$ cat src/rtl/alu_seq.sv
// Sequential ALU with valid/ready handshakes on operation and result, registered outputs.
// Define ALU_MUL_EN to compile in the iterative shift-add multiplier for opcode 9.
module alu_seq #(
  parameter int DW  = 16,
  parameter int SHW = 4
) (
  input  logic          clk,
  input  logic          rst_n,
  input  logic          i_op_valid,
  output logic          o_op_ready,
  input  logic [3:0]    i_op_sel,
  input  logic [DW-1:0] i_perand0,
  input  logic [DW-1:0] i_perand1,
  input  logic [DW-1:0] i_direct_addr,
  input  logic [DW-1:0] i_program_addr,
  output logic          o_result_valid,
  input  logic          i_result_ready,
  output logic [DW-1:0] o_alu_output,
  output logic          o_err
);

  typedef enum logic [3:0] {
    OP_ADD  = 4'd0,
    OP_SUB  = 4'd1,
    OP_AND  = 4'd2,
    OP_OR   = 4'd3,
    OP_XOR  = 4'd4,
    OP_SHL  = 4'd5,
    OP_SHR  = 4'd6,
    OP_CMP  = 4'd7,
    OP_JMPC = 4'd8,
    OP_MUL  = 4'd9
  } op_e;

  typedef enum logic [1:0] {
    ST_IDLE = 2'd0,
`ifdef ALU_MUL_EN
    ST_MUL  = 2'd1,
`endif
    ST_DONE = 2'd2
  } state_e;

  state_e        state_q, state_d;
  logic          fire;
  logic          is_mul;
  logic [DW-1:0] single_res;
  logic          single_err;
  logic [DW-1:0] res_q;
  logic          err_q;
  logic          valid_q;

  assign fire = i_op_valid && o_op_ready;

`ifdef ALU_MUL_EN
  localparam int CNT_W = SHW + 1;

  logic [DW-1:0]    acc_q, mcand_q, mplr_q;
  logic [CNT_W-1:0] cnt_q;
  logic [DW-1:0]    acc_step;
  logic             mul_last;

  assign is_mul   = (i_op_sel == OP_MUL);
  assign acc_step = acc_q + (mplr_q[0] ? mcand_q : '0);
  assign mul_last = (cnt_q == CNT_W'(DW - 1));
`else
  assign is_mul = 1'b0;
`endif

  // Single-cycle result from the live operands; only sampled on a fire.
  always_comb begin
    // NOTE: every output of this block gets a default first so no latch is inferred.
    single_res = '0;
    single_err = 1'b0;
    case (i_op_sel)
      OP_ADD:  single_res = i_perand0 + i_perand1;
      OP_SUB:  single_res = i_perand0 - i_perand1;
      OP_AND:  single_res = i_perand0 & i_perand1;
      OP_OR:   single_res = i_perand0 | i_perand1;
      OP_XOR:  single_res = i_perand0 ^ i_perand1;
      OP_SHL:  single_res = i_perand0 << i_perand1[SHW-1:0];
      OP_SHR:  single_res = i_perand0 >> i_perand1[SHW-1:0];
      OP_CMP:  single_res = {{(DW-3){1'b0}}, (i_perand0 > i_perand1),
                             (i_perand0 < i_perand1), (i_perand0 == i_perand1)};
      OP_JMPC: single_res = (i_perand0 != i_perand1) ? i_direct_addr
                                                     : i_program_addr + DW'(1);
      default: single_err = 1'b1;
    endcase
  end

  // State register; valid is registered from the next state so it is flop-driven.
  always_ff @(posedge clk or negedge rst_n) begin
    if (!rst_n) begin
      state_q <= ST_IDLE;
      valid_q <= 1'b0;
    end else begin
      // NOTE: sequential state uses non-blocking assignments so all flops update together.
      state_q <= state_d;
      valid_q <= (state_d == ST_DONE);
    end
  end

  always_comb begin
    state_d = state_q;
    case (state_q)
      ST_IDLE: begin
        if (fire) state_d = is_mul ? state_e'(2'd1) : ST_DONE;
      end
`ifdef ALU_MUL_EN
      ST_MUL: begin
        if (mul_last) state_d = ST_DONE;
      end
`endif
      ST_DONE: begin
        if (fire)                state_d = is_mul ? state_e'(2'd1) : ST_DONE;
        else if (i_result_ready) state_d = ST_IDLE;
      end
      default: state_d = ST_IDLE;
    endcase
  end

  // In DONE the block can take a new op exactly when the held result is being accepted.
  always_comb begin
    o_op_ready = 1'b0;
    case (state_q)
      ST_IDLE: o_op_ready = 1'b1;
      ST_DONE: o_op_ready = i_result_ready;
      default: o_op_ready = 1'b0;
    endcase
  end

  always_ff @(posedge clk or negedge rst_n) begin
    if (!rst_n) begin
      // NOTE: datapath registers are reset too, so an aborted multiply leaves nothing behind.
      res_q   <= '0;
      err_q   <= 1'b0;
`ifdef ALU_MUL_EN
      acc_q   <= '0;
      mcand_q <= '0;
      mplr_q  <= '0;
      cnt_q   <= '0;
`endif
    end else begin
      if (fire && !is_mul) begin
        res_q <= single_res;
        err_q <= single_err;
      end
`ifdef ALU_MUL_EN
      if (fire && is_mul) begin
        acc_q   <= '0;
        mcand_q <= i_perand0;
        mplr_q  <= i_perand1;
        cnt_q   <= '0;
      end else if (state_q == ST_MUL) begin
        acc_q   <= acc_step;
        mcand_q <= mcand_q << 1;
        mplr_q  <= mplr_q >> 1;
        cnt_q   <= cnt_q + CNT_W'(1);
        if (mul_last) begin
          res_q <= acc_step;
          err_q <= 1'b0;
        end
      end
`endif
    end
  end

  assign o_result_valid = valid_q;
  assign o_alu_output   = res_q;
  assign o_err          = err_q;

endmodule

$ cat config.mk
export PLATFORM = ihp-sg13g2
export DESIGN_NAME = alu_seq
export DESIGN_NICKNAME = d
export VERILOG_FILES = /design/src/rtl/alu_seq.sv
export SDC_FILE = /design/constraint.sdc
export NUM_CORES = 1
export LEC_CHECK = 0
export ABC_AREA = 0
export BUFFER_PORTS_ARGS = -buffer_cell sg13g2_buf_2
export CORE_AREA = 22 22 179 182
export DETAILED_ROUTE_END_ITERATION = 12
export DIE_AREA = 0 0 201 204
export SLEW_MARGIN = 20
export SYNTH_ARGS = -nofsm -noshare
export SYNTH_HDL_FRONTEND = slang
export SYNTH_SLANG_ARGS = --single-unit
$ cat constraint.sdc
create_clock -name clk -period 4.6 [get_ports clk]
set_input_delay 0.23 -clock clk [delete_from_list [all_inputs] [get_ports clk]]
set_output_delay 0.23 -clock clk [all_outputs]
set_load 0.02 [all_outputs]
==> summary.txt, run 1 <==
Crit Reg-Reg Endpoint - o_alu_output[15]$_DFFE_PN0P_
hpwl dp - 22100 µm
I/O pins - 91
Worst-Skew Late Latency - 0.14 ns
Final WS setup - 2.33 ns
Chip Width - 201 µm
# rows - 42
area grow syn2layout - 8.05%
critical path's top delay family - simple AND/OR/NAND/NOR gates
number of port buffers - 90
GRT Resource Usage Total - 8.20%
clock sinks - 18
DR DRC count - 0
largest net degree at the start of global routing - 9
CP Capture Type - flip-flop
H-tree levels - 2
pre-CTS setup slack - 2.18 ns
RR Startpoint - state_q[1]$_DFF_PN0_
mapped cell area - 8460 µm²
Max VDD drop - 3.07 mV
CTS tree - built
Metal4 wire len - 1950 µm
crit path launch - i_perand0[10]
Crit. path cell count - 14
drt pass-1 iters - 5
max cap viols - 0
Crit Path Class - primary input to flip-flop
Lkg Pwr - 999 nW
share of post-route cells with drive strength above 1 - 12.1%
flops & latches, synth - 18
CTS clk-pin slew, worst paths - 0.02 ns
Post-Syn Instances - 793
max-fanout violation count - 0
Max clock buf depth - 2
Worst setup endpoint - o_alu_output[14]$_DFFE_PN0P_
register area share after synthesis - 10.4%
RSZ-0062 raised after global routing - false
via count - 6010
worst hold-check path type - primary input to flip-flop
Root Driver - buf_8
CP required - 4.61 ns
Critical Path Most Common Cell - buf_1
hold-critical path depth - 2
distinct cell type count after synthesis - 36
R2R Setup Slk - 3.29 ns
Synth warnings - 1
# setup viols final - 0
first-pass GRT wire length - 38500 µm
slowest cell on the critical path - nand2_1
TNS Setup - 0 ns
Tmin final - 2.27 ns
vias in the first global route - 5681
Avg Cell Area, Syn - 10.7 µm²
final hold slack - 0.263 ns
Data arrival, critical path - 2.28 ns
syn_nets - 865
max-slew violations - 0
CP max stage delay - 0.27 ns
drt wl/cell - 29.5 µm
clk_skew - 0.00254 ns
Die Y - 204 µm
# resized after CTS - 0
critical path cell sequence - buf_2 -> buf_1 -> nand2b_1 -> nor2b_1 -> nand4_1 -> nor4_2 -> nand2_1 -> buf_1 -> buf_1 -> mux2_1 -> nand2_1 -> nand3_1 -> a221oi_1 -> a22oi_1
Tapcells - 0
DRT iter0 DRCs - 487
DR WL Metal3 - 10800 µm
Routed Wire Length - 25900 µm
final cycle utilization of the critical path - 49.3%
Fmax - 0.441 GHz
Layout Nets - 951
outcome - finished clean
Filler Cells Inserted - 1733
Fin. Hold Viols - 0
Slew headroom - 75.3%
core area - 24800 µm²
Tightest Pin Transition - 0.621 ns
initial antenna violation count - 0
CTS Buf Count - 5
critical path peak fanout - 8
Die Area - 41000 µm²
initial cell density of the core - 34.0%
ant diodes - 0
cts hold-fix bufs - 0
Metal2 wire length - 13100 µm
Reg2Reg Depth - 8
post-CTS setup buffers - 0
gpl congestion - 0.561
Antenna Nets Post-Route - 0
CP bufs+invs - 4
DR vias/cell - 6.84
Power Density - 78.9 nW/µm²
GRT Residual Overflow - 0
Worst setup SP type - primary input
-- cells in the final DEF (no fill, tap or decap), types with 2 or more instances in the layout --
master / n
nor4_2: 4
nor2b_2: 2
buf_2: 90
mux2_1: 27
xor2_1: 12
nand3_1: 27
inv_1: 48
nor2_1: 72
and3_1: 4
nand2_1: 91
nand4_1: 11
inv_2: 2
nor3_1: 35
or2_1: 11
a22oi_1: 25
o21ai_1: 90
buf_8: 5
dfrbpq_1: 18
a221oi_1: 33
buf_1: 69
nand2b_1: 26
a21o_1: 20
and4_1: 5
nor4_1: 6
a21oi_1: 63
nor2b_1: 28
and2_1: 15
or3_1: 5
xnor2_1: 30
-- power breakdown --
part	internal, W	switching [W]
registers	0.000240	0.00000992
clock network	0.0000813	0.0000468
logic	0.000133	0.000210
total	0.000454	0.000266
-- through the flow --
stage	total power (W)	instance area (µm²)	cells	utilization [%]
2_1_floorplan	0.000481	8460	793	-
3_3_place_gp	0.000587	9010	872	36.3
3_5_place_dp	0.000589	9010	872	36.3
4_1_cts	0.000717	9140	879	36.8
5_1_grt	0.000761	9140	879	36.8
6_report	0.000721	9140	879	36.8
-- worst register-to-register path, stage by stage (launching register included) --
cell and delay (ns):
dfrbpq_1 0.18, nand2b_1 0.08, and2_1 0.26, o21ai_1 0.09
or2_1 0.11, a221oi_1 0.14, nand2_1 0.09, nor4_1 0.16
a22oi_1 0.08
-- Yosys cell counts --
cell type  number  area share, %
a21o_1         20            3.0
a21oi_1        63            6.8
a21oi_2         1           0.17
a221oi_1       33            5.7
a22oi_1        25            3.2
and2_1         15            1.6
and3_1          4           0.60
and4_1          5           0.86
buf_1          49            4.2
buf_16          1           0.54
buf_2          18            1.9
buf_4           9            1.5
buf_8           3           0.84
dfrbpq_1       18             10
inv_1          46            3.0
inv_2           2           0.17
mux2_1         27            5.8
mux4_1          1           0.45
nand2_1        91            7.8
nand2b_1       26            2.8
nand2b_2        1           0.17
nand3_1        27            2.9
nand3b_1        1           0.15
nand4_1        11            1.4
nor2_1         72            6.2
nor2b_1        28            3.0
nor2b_2         2           0.30
nor3_1         35            3.8
nor3_2          1           0.19
nor4_1          6           0.77
nor4_2          4            1.0
o21ai_1        90            9.7
or2_1          11            1.2
or3_1           5           0.75
xnor2_1        30            5.1
xor2_1         12            2.1
-- routing by layer --
metal	part of all wire, %	vias to the layer above	GRT usage, %
Metal3	42	290	12.3
Metal5	0.17	-	0
Metal2	51	2777	21.0
Metal4	7.5	8	0.496
Metal1	-	2935	-
-- worst min-delay path by stage --
| stage | endpoint | startpoint | slack (ns) |
|---|---|---|---|
| 2_1_floorplan | o_err$_DFFE_PN0P_ | o_err$_DFFE_PN0P_ | 0.32 |
| 3_3_place_gp | o_alu_output[5]$_DFFE_PN0P_ | o_alu_output[5]$_DFFE_PN0P_ | 0.28 |
| 3_5_place_dp | o_alu_output[5]$_DFFE_PN0P_ | o_alu_output[5]$_DFFE_PN0P_ | 0.29 |
| 4_1_cts | state_q[1]$_DFF_PN0_ | i_op_valid | 0.26 |
| 5_1_grt | state_q[1]$_DFF_PN0_ | i_op_valid | 0.27 |
| 6_report | state_q[1]$_DFF_PN0_ | i_op_valid | 0.26 |
-- cell families (layout without fill, tap and decap cells) --
kind of cell           Yosys count  in the layout  synth area share [%]
AND/OR/NAND/NOR                345            345                  35.5
AO/OA/AOI/OAI                  232            232                  28.5
buffers and inverters          128            214                  12.2
XOR/XNOR                        42             42                  7.21
multiplexers                    28             28                  6.24
flip-flops                      18             18                  10.4
-- registers in the layout, summed over array words and instances, names as in the netlist --
signal / flops
o_alu_output: 16
o_err: 1
state_q: 1
-- cell type report --
class	instances	area, µm²	area share [%]
multi-input cells	647	6540	71.6
clock inverters	2	10.9	0.119
flip-flops and latches	18	882	9.65
clock buffers	5	118	1.29
repair buffers	159	1320	14.4
inverters	48	265	2.90
Note: power is estimated with default switching activity, not from simulation.
==> run 2, diff against run 1 <==
ABC_AREA = 1   (was 0)
CORE_AREA = 22 22 168 171   (was 22 22 179 182)
DIE_AREA = 0 0 190 193   (was 0 0 201 204)
clock period = 1.9 ns   (was 4.6 ns; I/O delays follow)
==> run 2 against run 1 <==
- flip-flop and latch count did not move
- worst hold slack worse by 0.15 ns
- combinational power is 95% higher
- area after synthesis decreased by 13%
==> summary.txt, run 2 <==
syn_nets - 839 (-3.0%)
Root Driver - buf_8
Fmax - 0.540 GHz
GRT Resource Usage Total - 7.86% (-0.34 points)
most frequent cells in the layout - nand2_1 (133), inv_1 (103), buf_1 (101)
core area - 21500 µm² (-13%)
fin util - 41.2% (+4.5 points)
Tmin final - 1.85 ns
number of flip-flops in the largest register - 16 (unchanged)
R2R Setup Slk - 0.46 ns (-2.83 ns)
commonest non-fill, non-tap cell in the layout - nand2_1
Worst-Skew Late Latency - 0.14 ns (about the same)
gpl congestion - 0.573 (+2.3%)
Min-Delay Startpoint - i_op_valid
CTS tree - built
hold-critical path depth - 2 (unchanged)
final hold slack - 0.115 ns (-0.147 ns)
Critical Path Most Common Cell - nor2_2
Tightest Pin Transition - 0.321 ns (-0.300 ns)
clock power share - 19.5% (+1.6 points)
DR WL Metal3 - 10600 µm (-1.6%)
Metal2 wire length - 10600 µm (-19%)
DR vias/cell - 5.84 (-15%)
ant diodes - 0 (unchanged)
worst hold-check path type - primary input to flip-flop
I/O pins - 91 (unchanged)
drt pass-1 iters - 5 (unchanged)
Reg power frac - 38.0% (+3.4 points)
Reg2Reg Depth - 9 (+1)
Max VDD drop - 2.61 mV (-15%)
switch share - 33.8% (-3.1 points)
fin cells - 946 (+7.6%)
crit path launch - i_program_addr[0]
area grow syn2layout - 21.0%
RR Startpoint - state_q[1]$_DFF_PN0_
share of post-route cells with drive strength above 1 - 17.7% (+5.6 points)
Placed Instances - 912 (+4.6%)
distinct cell type count after synthesis - 34 (-5.6%)
Comb pwr share - 42.5% (-5.0 points)
post-synth top area share - 13.4% (+2.9 points)
drt wl/cell - 23.4 µm (-21%)
Lkg Pwr - 809 nW (-19%)
max-slew violations - 0 (unchanged)
Post-synth top cells - nand2_1 (135), inv_1 (101), nor2_1 (97)
# rows - 39 (-7.1%)
Top Metal Used - Metal4
CP max stage delay - 0.14 ns (-0.13 ns)
largest net degree at the start of global routing - 9 (unchanged)
CTS clk-pin slew, worst paths - 0.03 ns (about the same)
clk_skew - 0.00106 ns (-0.00148 ns)
slowest cell on the critical path - and2_2
Filler Cells Inserted - 1506 (-13%)
RSZ-0062 raised after global routing - true
dpl cell area - 8480 µm² (-5.9%)
TNS Setup - 0 ns (unchanged)
Worst setup SP type - primary input
# setup viols final - 0 (unchanged)
DRT iter0 DRCs - 308 (-37%)
Sw Pwr - 0.000532 W (+100%)
Die Area - 36700 µm² (-11%)
first-pass GRT wire length - 33200 µm (-14%)
largest area contributor in the netlist - nand2_1
Avg Cell Area, Syn - 9.56 µm² (-10%)
final cycle utilization of the critical path - 97.5%
Tapcells - 0 (unchanged)
DR DRC count - 0 (unchanged)
GRT Residual Overflow - 0 (unchanged)
internal power - 0.00104 W (+130%)
clock sinks - 18 (unchanged)
number of port buffers - 90 (unchanged)
Antenna Nets Post-Route - 0 (unchanged)
Synth area leaders - nand2_1 (13%), dfrbpq_1 (12%), a21oi_1 (9.6%)
CP required - 1.93 ns (-2.68 ns)
via count - 5527 (-8.0%)
H-tree levels - 2 (unchanged)
outcome - finished clean
dominant cell by count in the synthesized netlist - nand2_1
Routed Wire Length - 22100 µm (-15%)
hpwl dp - 19100 µm (-14%)
Data arrival, critical path - 1.88 ns (-0.40 ns)
Post-Syn Instances - 767 (-3.3%)
initial antenna violation count - 0 (unchanged)
Fin. Hold Viols - 0 (unchanged)
initial cell density of the core - 34.1% (+0.051 points)
Crit Path Class - primary input to flip-flop
max-fanout violation count - 0 (unchanged)
Slew headroom - 87.2% (+12 points)
register area share after synthesis - 12.0% (+1.6 points)
vias in the first global route - 5352 (-5.8%)
Metal4 wire len - 880 µm (-55%)
Layout Nets - 1018 (+7.0%)
Die Y - 193 µm (-5.4%)
Power Density - 177 nW/µm² (+120%)
CTS Buf Count - 5 (unchanged)
max cap viols - 0 (unchanged)
CP Capture Type - flip-flop
Final Cell Area - 8870 µm² (-2.9%)
critical path peak fanout - 3 (-5)
Post-synth top flop - dfrbpq_1
Chip Width - 190 µm (-5.5%)
mapped cell area - 7330 µm² (-13%)
flops & latches, synth - 18 (unchanged)
Max clock buf depth - 2 (unchanged)
Synth warnings - 1 (unchanged)
run 2: cell types whose count changed after synthesis, moves of 15 or more:
cell      change
nor2b_1      -16
a21oi_1      +15
buf_1        -28
nand3_1      +19
o21ai_1      -17
nor2_1       +25
inv_1        +55
buf_2        -16
a221oi_1     -25
nand2_2      +28
mux2_1       -18
nor3_1       -17
xnor2_1      -21
nand2_1      +44
run 2: repair_timing:
action                                  in CTS  in global routing
hold buffers                                 0                  0
gates resized for setup                      0                  6
endpoints found under the setup margin       0                  3
setup buffers                                0                 27
run 2: metrics by stage:
stage                     setup slack (ns)  total power, W
after global routing               -0.0768         0.00167
after detailed placement           -0.0781         0.00125
after CTS                           0.0758         0.00156
after global placement              0.0188         0.00124
final                               0.0467         0.00157
after floorplan                      0.143         0.00100
run 2: final cells by class:
class	instances	area (µm²)	share of cell area (%)
clock buffer	5	118	1.33
clock inverter	2	10.9	0.123
inverter	110	619	6.97
multi-input combinational	608	5510	62.1
sequential	18	882	9.94
timing repair buffer	203	1730	19.6
run 2: power groups by stage:
stage / combinational, W / clock (W) / sequential (W)
after floorplan: 0.000374 / 0 / 0.000631
after global placement: 0.000639 / 0 / 0.000602
after detailed placement: 0.000644 / 0 / 0.000603
after CTS: 0.000646 / 0.000312 / 0.000599
after global routing: 0.000741 / 0.000331 / 0.000602
final: 0.000668 / 0.000307 / 0.000598
run 2: path summary, 6_finish.rpt:
path	end
max reg2reg	o_alu_output[14]$_DFFE_PN0P_
max in group asynchronous	o_alu_output[5]$_DFFE_PN0P_
min reg2reg	o_alu_output[9]$_DFFE_PN0P_
min in group asynchronous	state_q[1]$_DFF_PN0_
max	o_alu_output[15]$_DFFE_PN0P_
min	state_q[1]$_DFF_PN0_
run 2: kinds of logic after synthesis:
| family | after synthesis | share of synthesized area [%] |
|---|---|---|
| AO/OA/AOI/OAI | 182 | 24.0 |
| AND/OR/NAND/NOR | 406 | 46.5 |
| XOR/XNOR | 11 | 2.18 |
| multiplexers | 9 | 2.23 |
| buffers and inverters | 141 | 13.1 |
| flip-flops | 18 | 12.0 |
run 2: worst max-delay path: cells and delay by family:
| kind | cells | cell delay [ns] |
|---|---|---|
| simple gates | 17 | 1.36 |
| buf+inv | 6 | 0.23 |
| compound gates | 1 | 0.12 |
| xor+xnor | 1 | 0.08 |
run 2: per-layer routing:
metal	vias to the layer above	track usage, %
Metal1	2881	-
Metal2	2509	18.5
Metal3	137	13.4
Metal4	0	0.175
Metal5	-	0
==> run 3, diff against run 2 <==
CORE_AREA = 22 22 145 148   (was 22 22 168 171)
DIE_AREA = 0 0 167 170   (was 0 0 190 193)
PLACE_DENSITY = 0.73   (was unset)
==> run 3 against run 2 <==
- combinational power about the same
- utilization rose by 16 points
- largest cell class unchanged
- power is 6.7% lower
- final cell count increased by 0.21%
- die area is 23% lower
- global-route usage grew 1.9 points
- critical endpoint is now o_alu_output[4]$_DFFE_PN0P_
- register-to-register slack improved by 0.13 ns
- maximum frequency up 0.93%
==> summary.txt, run 3 (synthesis gave the netlist of run 2 again) <==
critical path cell sequence - buf_2 -> xnor2_1 -> nand2_2 -> nand2_1 -> nand2_2 -> nand3_1 -> nand3_1 -> buf_1 -> buf_1 -> buf_1 -> buf_1 -> buf_1 -> buf_1 -> buf_1 -> buf_1 -> buf_1 -> buf_1 -> buf_1 -> buf_1 -> buf_1 -> buf_1 -> and2_1 -> a21oi_1 -> a22oi_1
most frequent cells in the layout - nand2_1 (134), buf_1 (109), inv_1 (103)
Power Density - 167 nW/µm² (-5.6%)
via count - 5609 (+1.5%)
fin util - 57.2% (+16 points)
area grow syn2layout - 19.6%
Fmax - 0.545 GHz (+0.93%)
commonest non-fill, non-tap cell in the layout - nand2_1
Worst-Skew Late Latency - 0.19 ns (+0.05 ns)
drt pass-1 iters - 5 (unchanged)
Antenna Nets Post-Route - 0 (unchanged)
critical path peak fanout - 6 (+3)
Root Driver - buf_4
# rows - 33 (-15%)
ant diodes - 0 (unchanged)
CP required - 1.98 ns (+0.05 ns)
DRT iter0 DRCs - 417 (+35%)
CP Capture Type - flip-flop
worst hold-check path type - primary input to flip-flop
TNS Setup - 0 ns (unchanged)
clock sinks - 18 (unchanged)
CTS tree - built
first-pass GRT wire length - 32900 µm (-0.74%)
clk_skew - 0.00719 ns (+0.00613 ns)
Routed Wire Length - 21300 µm (-3.7%)
initial cell density of the core - 47.8% (+14 points)
I/O pins - 91 (unchanged)
Die Area - 28400 µm² (-23%)
gpl congestion - 0.574 (+0.19%)
vias in the first global route - 5479 (+2.4%)
slowest cell on the critical path - xnor2_1
Design Power - 0.00147 W (-6.7%)
GRT Resource Usage Total - 9.80% (+1.9 points)
DR vias/cell - 5.92 (+1.3%)
max-slew violations - 0 (unchanged)
Layout Nets - 1020 (+0.20%)
CP bufs+invs - 15 (+9)
Slew headroom - 86.7% (-0.53 points)
final cycle utilization of the critical path - 96.6% (-0.90 points)
Worst setup SP type - primary input
Critical Path Most Common Cell - buf_1
initial antenna violation count - 0 (unchanged)
largest net degree at the start of global routing - 9 (unchanged)
CTS Buf Count - 5 (unchanged)
final hold slack - 0.0676 ns (-0.0479 ns)
Tightest Pin Transition - 0.334 ns (+0.0132 ns)
Placed Instances - 918 (+0.66%)
GRT Residual Overflow - 0 (unchanged)
max cap viols - 0 (unchanged)
Max clock buf depth - 2 (unchanged)
Data arrival, critical path - 1.91 ns (+0.03 ns)
DR DRC count - 0 (unchanged)
outcome - finished clean
share of post-route cells with drive strength above 1 - 17.0% (-0.67 points)
Chip Width - 167 µm (-12%)
drt wl/cell - 22.5 µm (-3.9%)
Crit Path Class - primary input to flip-flop
Fin. Hold Viols - 0 (unchanged)
core area - 15300 µm² (-29%)
Max VDD drop - 6.02 mV (+130%)
Die Y - 170 µm (-12%)
H-tree levels - 2 (unchanged)
fin cells - 948 (+0.21%)
critical path's top delay family - buffers and inverters
max-fanout violation count - 0 (unchanged)
hpwl dp - 18200 µm (-4.6%)
Tapcells - 0 (unchanged)
Tmin final - 1.84 ns (-0.0171 ns)
Lkg Pwr - 427 nW (-47%)
cts hold-fix bufs - 0 (unchanged)
CTS clk-pin slew, worst paths - 0.05 ns (+0.02 ns)
number of port buffers - 90 (unchanged)
# setup viols final - 0 (unchanged)
number of flip-flops in the largest register - 16 (unchanged)
CP max stage delay - 0.14 ns (about the same)
==> run 3: cell types whose count changed in the layout (fill, tap and decap cells not counted) <==
cell	change
a21oi_1	-1
a21oi_2	+1
buf_1	+8
buf_16	-1
buf_2	-3
buf_4	+4
buf_8	-6
nand2_1	+1
nand2_2	-1
nor2_1	-1
nor2_2	+1
nor3_1	+1
nor3_2	-1
==> run 3: what timing repair did <==
item	4_1_cts	5_1_grt
setup endpoints to repair	0	2
setup buffers	0	23
resized for setup	0	3
==> run 3: worst paths after layout <==
kind	slack (ns)	endpoint	cells after the start	from
max in group asynchronous	1.43	o_err$_DFFE_PN0P_	2	rst_n
worst max register to register	0.59	o_alu_output[15]$_DFFE_PN0P_	8	state_q[1]$_DFF_PN0_
worst max-delay path	0.06	o_alu_output[4]$_DFFE_PN0P_	24	i_perand0[1]
min in group asynchronous	0.17	o_alu_output[12]$_DFFE_PN0P_	1	rst_n
worst min register to register	0.29	o_alu_output[8]$_DFFE_PN0P_	2	o_alu_output[8]$_DFFE_PN0P_
worst min-delay path	0.07	state_q[1]$_DFF_PN0_	2	i_op_valid
==> run 3: routing by layer <==
metal   global-route usage, %  routed length, µm
Metal5                      0                  0
Metal4                  0.195               1170
Metal3                   16.4               9990
Metal2                   23.5              10100
==> run 3: power by group <==
part	internal [W]	total, W	switching [W]
sequential	0.000578	0.000594	0.0000164
clock	0.000100	0.000207	0.000106
combinational	0.000261	0.000668	0.000407
==> run 3: final cells by class <==
class,count,area [µm²]
Multi-Input combinational cell,608,5500
Fill cell,1014,6560
Clock buffer,5,72.6
Inverter,110,619
Timing Repair Buffer,205,1680
Sequential cell,18,882
Clock inverter,2,10.9
==> run 3: worst reg2reg max path: stages, from the launching register on <==
cell,delay [ns]
dfrbpq_1,0.18
nand2b_1,0.06
nand2_1,0.28
inv_2,0.10
nand3_1,0.09
a221oi_1,0.13
nand4_1,0.21
nor3_2,0.11
nor2b_2,0.05
==> run 3: per-stage QoR <==
step	setup slack (ns)	area [µm²]
3_5_place_dp	-0.119	8510
4_1_cts	0.0878	8590
6_report	0.0638	8770
5_1_grt	-0.0570	8770
3_3_place_gp	0.0240	8510
2_1_floorplan	0.143	7330
